`src/rtl/pc_fetch_sequencer.sv`:
```
// pc_fetch_sequencer
//   Program-counter register and instruction-fetch sequencer. Drives the
//   external 16-bit adder with (PC, PC_STEP) and takes its sum back as the
//   sequential next PC. Issues req/ack fetches to instruction memory and
//   presents fetched words downstream on a valid/ready handshake. A redirect
//   always wins over increment and over the downstream handshake.
// Ports
//   clk, rst_n                         clock, async active-low reset
//   stall                              block the start of a new fetch
//   redirect_valid, redirect_target    load aligned target into PC
//   add_a, add_b, add_s                adder operands out, sum in
//   imem_req, imem_addr                fetch request / address to memory
//   imem_ack, imem_rdata               fetch completion / instruction word
//   fetch_valid, fetch_ready           downstream handshake
//   fetch_pc, fetch_instr              presented PC and instruction
module pc_fetch_sequencer #(
    parameter logic [15:0] RESET_PC = 16'h0000,
    parameter logic [15:0] PC_STEP  = 16'd4
) (
    input  logic        clk,
    input  logic        rst_n,
    input  logic        stall,
    input  logic        redirect_valid,
    input  logic [15:0] redirect_target,
    output logic [15:0] add_a,
    output logic [15:0] add_b,
    input  logic [15:0] add_s,
    output logic        imem_req,
    output logic [15:0] imem_addr,
    input  logic        imem_ack,
    input  logic [31:0] imem_rdata,
    output logic        fetch_valid,
    input  logic        fetch_ready,
    output logic [15:0] fetch_pc,
    output logic [31:0] fetch_instr
);

    typedef enum logic [1:0] {
        IDLE,
        REQ,
        VALID
    } state_t;

    state_t      state;
    logic [15:0] pc;
    logic [15:0] req_addr;
    logic        drop;
    logic [15:0] target_aligned;

    assign target_aligned = {redirect_target[15:2], 2'b00};
    assign add_a          = pc;
    assign add_b          = PC_STEP;
    assign imem_addr      = req_addr;

    always_ff @(posedge clk or negedge rst_n) begin
        if (!rst_n) begin
            state       <= IDLE;
            pc          <= RESET_PC;
            req_addr    <= RESET_PC;
            drop        <= 1'b0;
            imem_req    <= 1'b0;
            fetch_valid <= 1'b0;
            fetch_pc    <= '0;
            fetch_instr <= '0;
        end else begin
            case (state)
                IDLE: begin
                    if (redirect_valid) begin
                        pc <= target_aligned;
                    end else if (!stall) begin
                        req_addr <= pc;
                        imem_req <= 1'b1;
                        state    <= REQ;
                    end
                end
                REQ: begin
                    // An open request is never withdrawn; a redirect while
                    // waiting marks the eventual response for discard.
                    if (imem_ack) begin
                        imem_req <= 1'b0;
                        if (drop || redirect_valid) begin
                            drop  <= 1'b0;
                            state <= IDLE;
                            if (redirect_valid) begin
                                pc <= target_aligned;
                            end
                        end else begin
                            fetch_instr <= imem_rdata;
                            fetch_pc    <= req_addr;
                            fetch_valid <= 1'b1;
                            pc          <= add_s;
                            state       <= VALID;
                        end
                    end else if (redirect_valid) begin
                        pc   <= target_aligned;
                        drop <= 1'b1;
                    end
                end
                VALID: begin
                    // Redirect squashes the presented word even if accepted.
                    if (redirect_valid) begin
                        fetch_valid <= 1'b0;
                        pc          <= target_aligned;
                        state       <= IDLE;
                    end else if (fetch_ready) begin
                        fetch_valid <= 1'b0;
                        state       <= IDLE;
                    end
                end
                default: begin
                    state       <= IDLE;
                    imem_req    <= 1'b0;
                    fetch_valid <= 1'b0;
                end
            endcase
        end
    end

endmodule
```
`config.mk`:
```
export PLATFORM = asap7
export DESIGN_NAME = pc_fetch_sequencer
export DESIGN_NICKNAME = d
export VERILOG_FILES = /design/src/rtl/pc_fetch_sequencer.sv
export SDC_FILE = /design/constraint.sdc
export NUM_CORES = 1
export LEC_CHECK = 0
export ABC_AREA = 1
export ABC_CLOCK_PERIOD_IN_PS = 420
export CORE_AREA = 1.2 1.2 17.4 17.6
export CORNER = BC
export CTS_BUF_LIST = BUFx8_ASAP7_75t_R
export DETAILED_ROUTE_END_ITERATION = 6
export DIE_AREA = 0 0 18.6 18.8
export DONT_BUFFER_PORTS = 1
export PLACE_DENSITY = 0.37
export REMOVE_ABC_BUFFERS = 1
export SETUP_SLACK_MARGIN = 30.0
export SYNTH_ARGS = -nofsm -noshare
export SYNTH_HDL_FRONTEND = slang
export SYNTH_SLANG_ARGS = --single-unit
```
`constraint.sdc`:
```
# times in ps, capacitances in fF
create_clock -name clk -period 420 [get_ports clk]
set_clock_uncertainty 5 [all_clocks]
set_input_delay 126 -clock clk [delete_from_list [all_inputs] [get_ports clk]]
set_output_delay 126 -clock clk [all_outputs]
set_load 2 [all_outputs]
```
Word level (Yosys, flattened, before mapping). Index checks and enable logic that the tools add are counted.

Reduce and logical (&&, ||, !) cells: 11. Mux-type cells: 23. Eq/ne operators: 8. Bitwise logic cells: 5.

Operators with widths (number): $mux W16 (3); $pmux W16 S2 (1); $mux W2 (6); $reduce_and A4 Y1 (3); $mux W1 (10); $reduce_and A3 Y1 (3); $ne A2 B2 Y1 const B (4); $pmux W1 S3 (2); $pmux W2 S3 (1); $not A1 Y1 (5); $reduce_bool A2 Y1 (2); $ne A3 B3 Y1 const B (1); $eq A2 B1 Y1 const B (1); $eq A2 B2 Y1 const B (1); $logic_not A2 Y1 (1); $ne A2 B1 Y1 const B (1); $reduce_or A2 Y1 (1); $logic_or A1 B1 Y1 (1).

Word-level logic and storage cells: 55. Output and inout bits: 98. Bits in registers: 85.

Depth between registers and ports, before layout. Gate-level depths: netlist (run 1).

Depth after elaboration: 4. Mapped depth: 7.

Worst setup path after synthesis (run 1). Ideal clock, no wire load.

Kind: input -> register. Start point: input port redirect_valid. End point: register pc[0], in the netlist add_a[0]. Path slack: 182.0 ps. Required time: 399.7 ps. Data arrival time: 217.8 ps. Cell stages on the path: 6. Path buffers: 1. Cell sequence: INVx3 NAND2x2 OAI21x1 AND2x4 BUFx12f OAI21x1.

Cells in the longest elaborated chain, start to end: 4. Elaborated cells on any way between the ends: 5.

RTL lines: start: declaration (line 23) `input logic redirect_valid,`; $mux W16 / $logic_or A1 B1 Y1 (equally long branches); $mux W16 (line 81) `if (drop || redirect_valid) begin`; $mux W16 (line 79) `if (imem_ack) begin`; $pmux W16 S2 (*) (line 66) `case (state)`; end signal: assignment (line 69) `pc <= target_aligned;`; end signal: assignment (line 85) `pc <= target_aligned;`; end signal: assignment (line 91) `pc <= add_s;`; end: declaration (line 45) `logic [15:0] pc;`.

Every way passes the cells marked *; elsewhere a longest branch is shown, timed or not. A chain may end at the register's enable or synchronous reset.

Final worst setup path (run 1).
Start point: input port redirect_valid. End point: register fetch_pc[11].

Cells in the longest elaborated chain, start to end: 3.

RTL lines: $logic_or A1 B1 Y1 (line 81); $not A1 Y1 (no source line); $reduce_and A3 Y1 (no source line); end signal: assignment (line 89) `fetch_pc <= req_addr;`; end: declaration (line 34) `output logic [15:0] fetch_pc,`.

Every way passes these cells.

==> flow_summary.ini, run 1 <==
[timing]
final.min_clock_period_ps = 284
final_setup_viols = 0
hold_violations = 0
final-max-slew-violation-count = 0
unrepaired_setup_endpoints_after_global_routing = no
min_period_over_period = 0.675
hold_ws_ps = 33.4
tns_ps = 0
maxSlewHeadroom = 0.514
max_clock_freq_mhz = 3530
worst-slew-pin-transition_ps = 156

[finish]
synthesis_to_finish_area_growth_pct = 11.8
nNetsFinal = 566
post-route-util = 0.254
fillers = 1171
drive_gt1_frac = 0.0723
post-route-cell-area_sq_um = 66.4
num_antenna_cells = 0

[synth]
adder_and_majority_gate_portion_of_the_synthesized_area = 0
synth_comb_area_leader = compound AO/OA/AOI/OAI gates
post_synthesis_cell_count = 418
yosys_register_bits = 85
synth.yosys.warnings = 1
synthXorXnorAreaFrac = 0
avgSynthCellArea_sq_um = 0.142
synth-simple-area-share = 0.147
synth_sequential_area_ratio = 0.543
fraction_of_the_mapped_netlist_area_in_compound_gates = 0.192
post_synth_num_cell_types = 25
syn_area_sq_um = 59.4

[floorplanning]
initial_utilization = 0.227
placement_rows = 60
dieWidth_um = 18.6
ioPinCount = 168
core_area_sq_um = 262
die-height_um = 18.8
die_area_sq_um = 350

[flow_run]
cap_viol_max_count = 0

[routing]
dr_total_vias = 3586
wirelength_m2_um = 565
first_iter_violations = 88
drt_pre_antenna_iters = 5
wl_m4_um = 184
route.final.wire_length_um = 1370
drt.antenna.violating_nets = 0
remaining_drc_errors = 0
wl_per_cell_um = 2.22
route.detailed.vias_per_inst = 5.80
m3WireLength_um = 549

[power]
p_leak_uw = 0.0255
seqPwrFrac = 0.480
pwr-share-comb = 0.322
p_sw_frac = 0.366
ir_worst_vdd_uv = 3340
p_clk_frac = 0.198
power_per_cell_area_nw_per_um2 = 15800
p_sw_uw = 382
intPower_uw = 663

[critical_path]
worstPathBufferInverterCount = 2
critPathKind = primary input to register
timing.critical_path.from_type = primary input
critical-path-max-stage-delay_ps = 32
critPathSlowestCell = BUFx6f_ASAP7_75t_R
crit_required_ps = 443
critical_path_arrival_ps = 306
endpoint_kind = register
cpLargestDelayFamily = simple AND/OR/NAND/NOR gates
critical_path.cell_chain = INVx3, NAND2x2, NOR2x2, BUFx6f, NOR2x1, AO21x1
critPathMaxFanout = 47

[clocking]
cts_inserted_buffers = 9
tritoncts = built
cts.root.buffer_cell = BUFx8_ASAP7_75t_R
clock_tree.htree_level_count = 3
clockBufferDepth = 2
clkLatencyLatePin_ps = 42
post_cts.resized_instances = 0
hold_buffers = 0
worst_setup_hold_path_clk_slew_ps = 13
cts.sinks = 85
cts_setup_buffers = 0

[place]
port_buffers = 0
post_dp_cell_area_sq_um = 64.6
routability_congestion_estimate = 0.506
post_detail_place_hpwl_um = 981

[global_routing]
grt_start_max_net_pins = 86
first_pass_grt_wire_length_um = 2030
grt_pass1_vias = 3416
grt.overflow.total = 0
gr-usage-all-layers = 0.0477

[run_status]
result_of_the_run = completed

[hold_path]
hp-class = register to register
==> cells in the final DEF, fill, tap and decap left out <==
cell type and n:
INVx2_ASAP7_75t_R 2, AOI22x1_ASAP7_75t_R 1, NAND2x1_ASAP7_75t_R 5, BUFx8_ASAP7_75t_R 9, NOR2x1_ASAP7_75t_R 66, BUFx3_ASAP7_75t_R 1, NOR3x1_ASAP7_75t_R 1, BUFx6f_ASAP7_75t_R 2
NAND2x2_ASAP7_75t_R 2, DFFASRHQNx1_ASAP7_75t_R 85, OAI21x1_ASAP7_75t_R 4, TIEHIx1_ASAP7_75t_R 86, NAND3x2_ASAP7_75t_R 1, INVx1_ASAP7_75t_R 87, INVx3_ASAP7_75t_R 3, AND2x2_ASAP7_75t_R 14
AND2x4_ASAP7_75t_R 1, AND3x1_ASAP7_75t_R 1, AO21x1_ASAP7_75t_R 66, NOR2x2_ASAP7_75t_R 1, OR3x1_ASAP7_75t_R 1, AND4x1_ASAP7_75t_R 1, TIELOx1_ASAP7_75t_R 15, AOI21x1_ASAP7_75t_R 43
==> cells by family after synthesis <==
group,Yosys count
buffers and inverters,123
other,2
DFF,85
and+or+nand+nor,94
AOI/OAI and AO/OA,114
==> worst reg2reg max path, delay by kind of cell (launching register included) <==
| kind | cells | stage delay [ps] |
|---|---|---|
| flops | 1 | 54 |
| simple gates | 3 | 112 |
| buf+inv | 2 | 59 |
| compound gates | 1 | 15 |
==> stage by stage <==
stage | cells | total power, uW | setup slack [ps]
floorplan | 482 | 811 | 63.1
global placement | 605 | 849 | 115
detailed placement | 605 | 851 | 119
CTS | 618 | 1060 | 163
global route | 618 | 1090 | 134
finish | 618 | 1050 | 136
==> cell usage after synthesis <==
master | n | area [sq um]
OR3x1_ASAP7_75t_R | 1 | 0.0875
TIEHIx1_ASAP7_75t_R | 1 | 0.0437
AND2x2_ASAP7_75t_R | 14 | 1.22
AOI22x1_ASAP7_75t_R | 1 | 0.146
AO21x1_ASAP7_75t_R | 66 | 5.77
NAND2x2_ASAP7_75t_R | 2 | 0.292
NAND3x2_ASAP7_75t_R | 1 | 0.292
BUFx4f_ASAP7_75t_R | 1 | 0.117
BUFx12f_ASAP7_75t_R | 1 | 0.262
BUFx3_ASAP7_75t_R | 9 | 0.787
AND2x4_ASAP7_75t_R | 1 | 0.146
AND4x1_ASAP7_75t_R | 1 | 0.102
NOR2x2_ASAP7_75t_R | 1 | 0.146
NOR2x1_ASAP7_75t_R | 66 | 5.77
INVx1_ASAP7_75t_R | 86 | 3.76
AND3x1_ASAP7_75t_R | 1 | 0.0875
DFFASRHQNx1_ASAP7_75t_R | 85 | 32.2
BUFx6f_ASAP7_75t_R | 1 | 0.146
INVx3_ASAP7_75t_R | 2 | 0.146
BUFx2_ASAP7_75t_R | 23 | 1.68
AOI21x1_ASAP7_75t_R | 43 | 5.02
TIELOx1_ASAP7_75t_R | 1 | 0.0437
OAI21x1_ASAP7_75t_R | 4 | 0.467
NOR3x1_ASAP7_75t_R | 1 | 0.160
NAND2x1_ASAP7_75t_R | 5 | 0.437
==> state kept, by name, summed over array words and instances, names as in the netlist <==
| name | count |
|---|---|
| fetch_instr | 32 |
| fetch_valid | 1 |
| fetch_pc | 16 |
| imem_addr | 16 |
| imem_req | 1 |
| drop | 1 |
| add_a | 16 |
| state | 2 |
==> worst paths after layout <==
path	slack, ps	start	cells past startpoint	end
worst min register to register	33	add_a[0]	1	add_a[0]
worst max register to register	162	state[0]	6	fetch_pc[11]
worst max-delay path	136	redirect_valid	6	fetch_pc[11]
min in group asynchronous	61	rst_n	0	fetch_instr[7]
worst min-delay path	33	add_a[0]	1	add_a[0]
max in group asynchronous	323	rst_n	0	add_a[10]
==> cell type report <==
| cell class | count | area [sq um] | share of cell area |
|---|---|---|---|
| sequential | 85 | 32.2 | 0.485 |
| multi-input combinational | 208 | 20.1 | 0.304 |
| tie | 101 | 4.42 | 0.0665 |
| inverter | 88 | 3.91 | 0.0589 |
| tap | 120 | 3.50 | 0.0527 |
| clock buffer | 9 | 1.57 | 0.0237 |
| timing repair buffer | 3 | 0.379 | 0.00571 |
| clock inverter | 4 | 0.233 | 0.00351 |
==> power by group through the flow <==
stage | clock (uW) | combinational [uW] | sequential [uW]
detailed placement | 0 | 342 | 510
global placement | 0 | 341 | 509
global route | 224 | 360 | 510
CTS | 215 | 343 | 503
floorplan | 0 | 309 | 502
finish | 207 | 337 | 502
==> layer usage <==
metal / GRT usage / vias up / share of wire
M1: - / 1304 / -
M2: 0.110 / 1947 / 0.41
M3: 0.0817 / 260 / 0.40
M4: 0.0287 / 75 / 0.13
M5: 0.0164 / 0 / 0.052
M6: 0 / 0 / 0
M7: 0 / - / 0
(Power assumes the default switching activity.)
==> run 2, diff against run 1 <==
--- a/config.mk
+++ b/config.mk
@@ -6,14 +6,14 @@
 export NUM_CORES = 1
 export LEC_CHECK = 0
 export ABC_AREA = 1
-export ABC_CLOCK_PERIOD_IN_PS = 420
+export ABC_CLOCK_PERIOD_IN_PS = 260
 export CORE_AREA = 1.2 1.2 17.4 17.6
 export CORNER = BC
 export CTS_BUF_LIST = BUFx8_ASAP7_75t_R
 export DETAILED_ROUTE_END_ITERATION = 6
 export DIE_AREA = 0 0 18.6 18.8
 export DONT_BUFFER_PORTS = 1
-export PLACE_DENSITY = 0.37
+export PLACE_DENSITY = 0.38
 export REMOVE_ABC_BUFFERS = 1
 export SETUP_SLACK_MARGIN = 30.0
 export SYNTH_ARGS = -nofsm -noshare
==> constraint.sdc (replaced) <==
# times in ps, capacitances in fF
create_clock -name clk -period 260 [get_ports clk]
set_clock_uncertainty 5 [all_clocks]
set_input_delay 78 -clock clk [delete_from_list [all_inputs] [get_ports clk]]
set_output_delay 78 -clock clk [all_outputs]
set_load 2 [all_outputs]
==> run 2 against run 1 <==
Register-to-register slack got worse by 110 ps. Sequential power grew 62%. Die area did not move.
==> flow_summary.ini, run 2 (synthesized netlist as in run 1, its figures left out) <==
[run_status]
result_of_the_run = completed

[timing]
maxSlewHeadroom = 0.550
worst-slew-pin-transition_ps = 144
post-route-worst-setup-slack_ps = 55.6
hold_violations = 0
min_period_over_period = 0.786
unrepaired_setup_endpoints_after_global_routing = no
final_setup_viols = 0
final-max-slew-violation-count = 0
max_clock_freq_mhz = 4890
final.min_clock_period_ps = 204
hold_ws_ps = 11.7

[place]
placed_cells_incl_taps = 612
routability_congestion_estimate = 0.515
post_detail_place_hpwl_um = 982
preCtsSetupSlack_ps = 38.9
port_buffers = 0

[power]
intPower_uw = 1080
power_per_cell_area_nw_per_um2 = 25400
p_sw_frac = 0.368
p_clk_frac = 0.205
p_sw_uw = 628
p_leak_uw = 0.0262
seqPwrFrac = 0.476
pwr-share-comb = 0.319
ir_worst_vdd_uv = 5550

[routing]
first_iter_violations = 72
drt.antenna.violating_nets = 0
remaining_drc_errors = 0
route.final.wire_length_um = 1350
drt_pre_antenna_iters = 3
route.detailed.vias_per_inst = 5.80
wl_per_cell_um = 2.15
dr_total_vias = 3630

[finish]
largest_register_ff_count = 32
mostFrequentLayoutCell = INVx1_ASAP7_75t_R
top_register = fetch_instr
final-instance-count-excl-fill = 626
synthesis_to_finish_area_growth_pct = 13.1
nNetsFinal = 573
fillers = 1171
layout.cells.most_common_list = INVx1_ASAP7_75t_R, TIEHIx1_ASAP7_75t_R, DFFASRHQNx1_ASAP7_75t_R
num_antenna_cells = 0
drive_gt1_frac = 0.0870
multi_input_area_sq_um = 20.1
ff_latch_area_sq_um = 32.2

[global_routing]
gr-usage-m2 = 0.107
grt_use_m4 = 0.0286
grt_pass1_vias = 3490
grt_start_max_net_pins = 86
first_pass_grt_wire_length_um = 2000
gr-usage-all-layers = 0.0468
gr_peak_layer = M2
grt_use_m3 = 0.0810
grt.overflow.total = 0

[critical_path]
worstSetupEndpoint = fetch_instr[5]
cp-startpoint = state[0]
endpoint_kind = register
r2r_cells = 6
critical_path_arrival_ps = 229
critPathMaxFanout = 24
crit_required_ps = 284
rrSetupSlack_ps = 56
critical_path.cell_chain = INVx3, NAND3x2, NOR2x2, BUFx3, NOR2x1, AO21x1
critPathKind = register to register
critical-path-max-stage-delay_ps = 55
worstReg2RegStart = state[0]
timing.critical_path.from_type = register
critPathSlowestCell = DFFASRHQNx1_ASAP7_75t_R
reg2reg_to = fetch_instr[5]

[floorplanning]
die-height_um = 18.8
dieWidth_um = 18.6
ioPinCount = 168
die_area_sq_um = 350
placement_rows = 60
core_area_sq_um = 262
initial_utilization = 0.227

[clocking]
cts.sinks = 85
hold_buffers = 0
cts_inserted_buffers = 9
clockBufferDepth = 2
worst_setup_hold_path_clk_slew_ps = 15
post_cts.resized_instances = 0
clkLatencyLatePin_ps = 41
clock_tree.htree_level_count = 3
cts_setup_buffers = 0
cts.root.buffer_cell = BUFx8_ASAP7_75t_R
tritoncts = built

[hold_path]
hp-class = primary input to asynchronous set/reset pin

[flow_run]
cap_viol_max_count = 0
[run 2: cell count changes in the layout (fill, tap and decap cells not counted), sizes merged]
cell / previous run / this run
INV: 92 / 93
BUF: 12 / 19
[run 2: metal layers]
layer	wire length [um]	vias up
M1	-	1319
M2	555	1986
M3	544	247
M4	173	78
M5	74	0
M6	0	0
M7	0	-
[run 2: final cells by class]
cell class              count  share of cell area
clock inverters             5             0.00543
repair buffers             10              0.0148
clock buffers               9              0.0235
inverters                  88              0.0582
tie cells                 101              0.0658
flip-flops and latches     85               0.480
multi-input cells         208               0.300
well taps                 120              0.0521
[run 2: critical path, delay by kind of cell (launching register included)]
kind,cells,cell delay (ps)
AO/OA/AOI/OAI,1,13
buffers and inverters,2,54
AND/OR/NAND/NOR,3,54
flip-flops,1,55
[run 2: how the worst min path moves through the flow]
stage          startpoint             end  slack [ps]
5_1_grt             rst_n  fetch_instr[1]           9
3_3_place_gp     add_a[1]        add_a[1]          33
3_5_place_dp     add_a[0]        add_a[0]          33
4_1_cts             rst_n  fetch_instr[1]          12
6_report            rst_n  fetch_instr[1]          12
2_1_floorplan    add_a[0]        add_a[0]          32
[run 2: metrics by stage]
step / power, uW / utilization / TNS (ps) / cell area, sq um
after global routing: 1780 / 0.257 / 0 / 67.1
after global placement: 1370 / 0.249 / 0 / 65.2
after floorplan: 1310 / - / -1937 / 60.7
after CTS: 1730 / 0.257 / 0 / 67.1
after detailed placement: 1380 / 0.249 / 0 / 65.2
final: 1710 / 0.257 / 0 / 67.1
[run 2: power groups by stage]
stage | clock [uW] | sequential [uW] | combinational [uW]
after floorplan | 0 | 812 | 499
after global placement | 0 | 822 | 552
after detailed placement | 0 | 824 | 553
after CTS | 363 | 814 | 556
after global routing | 378 | 823 | 581
final | 350 | 811 | 544
==> run 3, diff against run 2 <==
--- a/config.mk
+++ b/config.mk
@@ -5,13 +5,13 @@
 export SDC_FILE = /design/constraint.sdc
 export NUM_CORES = 1
 export LEC_CHECK = 0
-export ABC_AREA = 1
-export ABC_CLOCK_PERIOD_IN_PS = 260
-export CORE_AREA = 1.2 1.2 17.4 17.6
+export ABC_AREA = 0
+export ABC_CLOCK_PERIOD_IN_PS = 169
+export CORE_AREA = 1.2 1.2 17.3 17.5
 export CORNER = BC
 export CTS_BUF_LIST = BUFx8_ASAP7_75t_R
 export DETAILED_ROUTE_END_ITERATION = 6
-export DIE_AREA = 0 0 18.6 18.8
+export DIE_AREA = 0 0 18.5 18.7
 export DONT_BUFFER_PORTS = 1
 export PLACE_DENSITY = 0.38
 export REMOVE_ABC_BUFFERS = 1
==> constraint.sdc (replaced) <==
# times in ps, capacitances in fF
create_clock -name clk -period 169 [get_ports clk]
set_clock_uncertainty 5 [all_clocks]
set_input_delay 50.7 -clock clk [delete_from_list [all_inputs] [get_ports clk]]
set_output_delay 50.7 -clock clk [all_outputs]
set_load 2 [all_outputs]
==> run 3 against run 2 <==
The run now ends with negative setup slack unresolved. Sequential cell count stayed put. Routed wire length up 12%. Critical path depth fell by 1. Critical path type unchanged. Largest power group unchanged.
==> flow_summary.ini, run 3 <==
[run_status]
result_of_the_run = complete, but fails checks
failed_checks = negative setup slack

[finish]
ff_latch_area_sq_um = 32.2
layout.cells.most_common_list = TIEHIx1_ASAP7_75t_R, DFFASRHQNx1_ASAP7_75t_R, INVx2_ASAP7_75t_R
mostFrequentLayoutCell = TIEHIx1_ASAP7_75t_R
drive_gt1_frac = 0.458
multi_input_area_sq_um = 19.5
final-instance-count-excl-fill = 657
fillers = 1193
top_register = fetch_instr
largest_register_ff_count = 32
nNetsFinal = 605
post-route-util = 0.292
num_antenna_cells = 0
synthesis_to_finish_area_growth_pct = 28.0

[synth]
synth-main-ff-cell = DFFASRHQNx1_ASAP7_75t_R
synth_sequential_area_ratio = 0.552
avgSynthCellArea_sq_um = 0.150
post-synth-top-area-cell = DFFASRHQNx1_ASAP7_75t_R
syn_area_sq_um = 58.3
synth.yosys.warnings = 1
post_synth_num_cell_types = 24
post_synthesis_cell_count = 388
yosys_register_bits = 85
synth_area_leaders = DFFASRHQNx1_ASAP7_75t_R, INVx1_ASAP7_75t_R, OA21x2_ASAP7_75t_R, AO21x1_ASAP7_75t_R, AND2x2_ASAP7_75t_R
ys_async_sr_fraction = 1.00
yosysTopAreaCellShare = 0.552
post_synth_most_frequent_cells = DFFASRHQNx1_ASAP7_75t_R, INVx1_ASAP7_75t_R, AO21x1_ASAP7_75t_R

[place]
port_buffers = 0
placed_cells_incl_taps = 592
post_detail_place_hpwl_um = 1050
routability_congestion_estimate = 0.533

[timing]
final-max-slew-violation-count = 0
min_period_over_period = 1.03
hold_violations = 0
maxSlewHeadroom = 0.562
max_clock_freq_mhz = 5750
post-route-worst-setup-slack_ps = -4.98
final.min_clock_period_ps = 174
tns_ps = -123
unrepaired_setup_endpoints_after_global_routing = yes
worst-slew-pin-transition_ps = 140
final_setup_viols = 49

[critical_path]
critPathKind = register to register
timing.critical_path.from_type = register
crit_required_ps = 192
critPathSlowestCell = DFFASRHQNx1_ASAP7_75t_R
critPathMaxFanout = 16
critical-path-max-stage-delay_ps = 54
endpoint_kind = register
cpLargestDelayFamily = flip-flops
critical_path.cell_chain = INVx2, OR4x1, BUFx6f, NAND2x1, OA21x2
worstPathBufferInverterCount = 2
critical_path_arrival_ps = 197

[routing]
first_iter_violations = 67
dr_total_vias = 3898
route.detailed.vias_per_inst = 5.93
wl_per_cell_um = 2.30
remaining_drc_errors = 0
route.final.wire_length_um = 1510
drt_pre_antenna_iters = 4
drt.antenna.violating_nets = 0

[clocking]
cts.sinks = 85
cts.root.buffer_cell = BUFx8_ASAP7_75t_R
worst_setup_hold_path_clk_slew_ps = 14
clockBufferDepth = 2
clkLatencyLatePin_ps = 42
clock_tree.htree_level_count = 3
tritoncts = built
cts_inserted_buffers = 9

[power]
power_per_cell_area_nw_per_um2 = 39800
ir_worst_vdd_uv = 7890
p_leak_uw = 0.0357

[floorplanning]
dieWidth_um = 18.5
die-height_um = 18.7
placement_rows = 59
core_area_sq_um = 255
die_area_sq_um = 346
ioPinCount = 168
initial_utilization = 0.228

[global_routing]
first_pass_grt_wire_length_um = 2200
grt.overflow.total = 0
grt_pass1_vias = 3631
gr-usage-all-layers = 0.0525
grt_start_max_net_pins = 86

[hold_path]
hp-class = primary input to register

[flow_run]
cap_viol_max_count = 0
-- run 3: cell types whose count changed in the layout (fill, tap and decap cells not counted), moves of 17 or more --
cell and change:
INVx2_ASAP7_75t_R +82, OA21x2_ASAP7_75t_R +32, BUFx6f_ASAP7_75t_R +17, BUFx3_ASAP7_75t_R +42, AOI21x1_ASAP7_75t_R -43, NOR2x1_ASAP7_75t_R -66
INVx1_ASAP7_75t_R -80, NAND2x1_ASAP7_75t_R +20, AND2x2_ASAP7_75t_R +18, AO21x1_ASAP7_75t_R -31
-- run 3: report_power, final --
part | internal [uW] | total, uW | switching, uW
sequential | 1150 | 1320 | 176
combinational | 475 | 1090 | 612
clock | 280 | 563 | 283
-- run 3: worst paths after layout --
path	end	from	slack (ps)	cells past startpoint
worst max register to register	imem_addr[12]	state[1]	-5	5
min in group asynchronous	fetch_instr[28]	rst_n	8	1
worst min register to register	add_a[4]	add_a[4]	47	2
max in group asynchronous	add_a[4]	rst_n	105	1
worst min-delay path	add_a[1]	add_s[1]	5	1
worst max-delay path	imem_addr[12]	state[1]	-5	5
-- run 3: per-stage QoR --
| stage | worst slack, ps | power [uW] | hold slack, ps | cell area (sq um) |
|---|---|---|---|---|
| after CTS | -4.74 | 2970 | 2.68 | 73.4 |
| after global routing | -9.16 | 3100 | 2.41 | 74.7 |
| after floorplan | -59.0 | 2030 | 28.8 | 59.4 |
| after detailed placement | -5.59 | 2180 | 33.4 | 65.8 |
| after global placement | -3.71 | 2180 | 33.5 | 65.8 |
| final | -4.98 | 2970 | 5.09 | 74.7 |
-- run 3: logic make-up after synthesis --
kind of cell,after synthesis,synth area share
compound gates,102,0.210
buf+inv,126,0.123
flops,85,0.552
other cells,2,0.00150
simple gates,73,0.114
-- run 3: area by class of cell --
cell class,count,area share
tie cells,101,0.0591
repair buffers,75,0.107
well taps,118,0.0461
multi-input cells,175,0.261
clock buffers,10,0.0234
clock inverters,5,0.00449
flip-flops and latches,85,0.431
inverters,88,0.0677
-- run 3: what timing repair did --
action,in CTS,in global routing
gates cloned,4,0
setup endpoints to repair,166,167
setup buffers,36,8
hold endpoints to repair,86,0
pin swaps,12,3
hold buffers,2,0
-- run 3: metal layers --
metal  global-route usage  wire, um  part of all wire  vias up
M7                      0         0                 0        -
M6                      0         0                 0        0
M5                 0.0190        86             0.057        0
M4                 0.0322       199              0.13       72
M3                 0.0905       614              0.41      257
M2                  0.119       609              0.40     2178
M1                      -         -                 -     1391
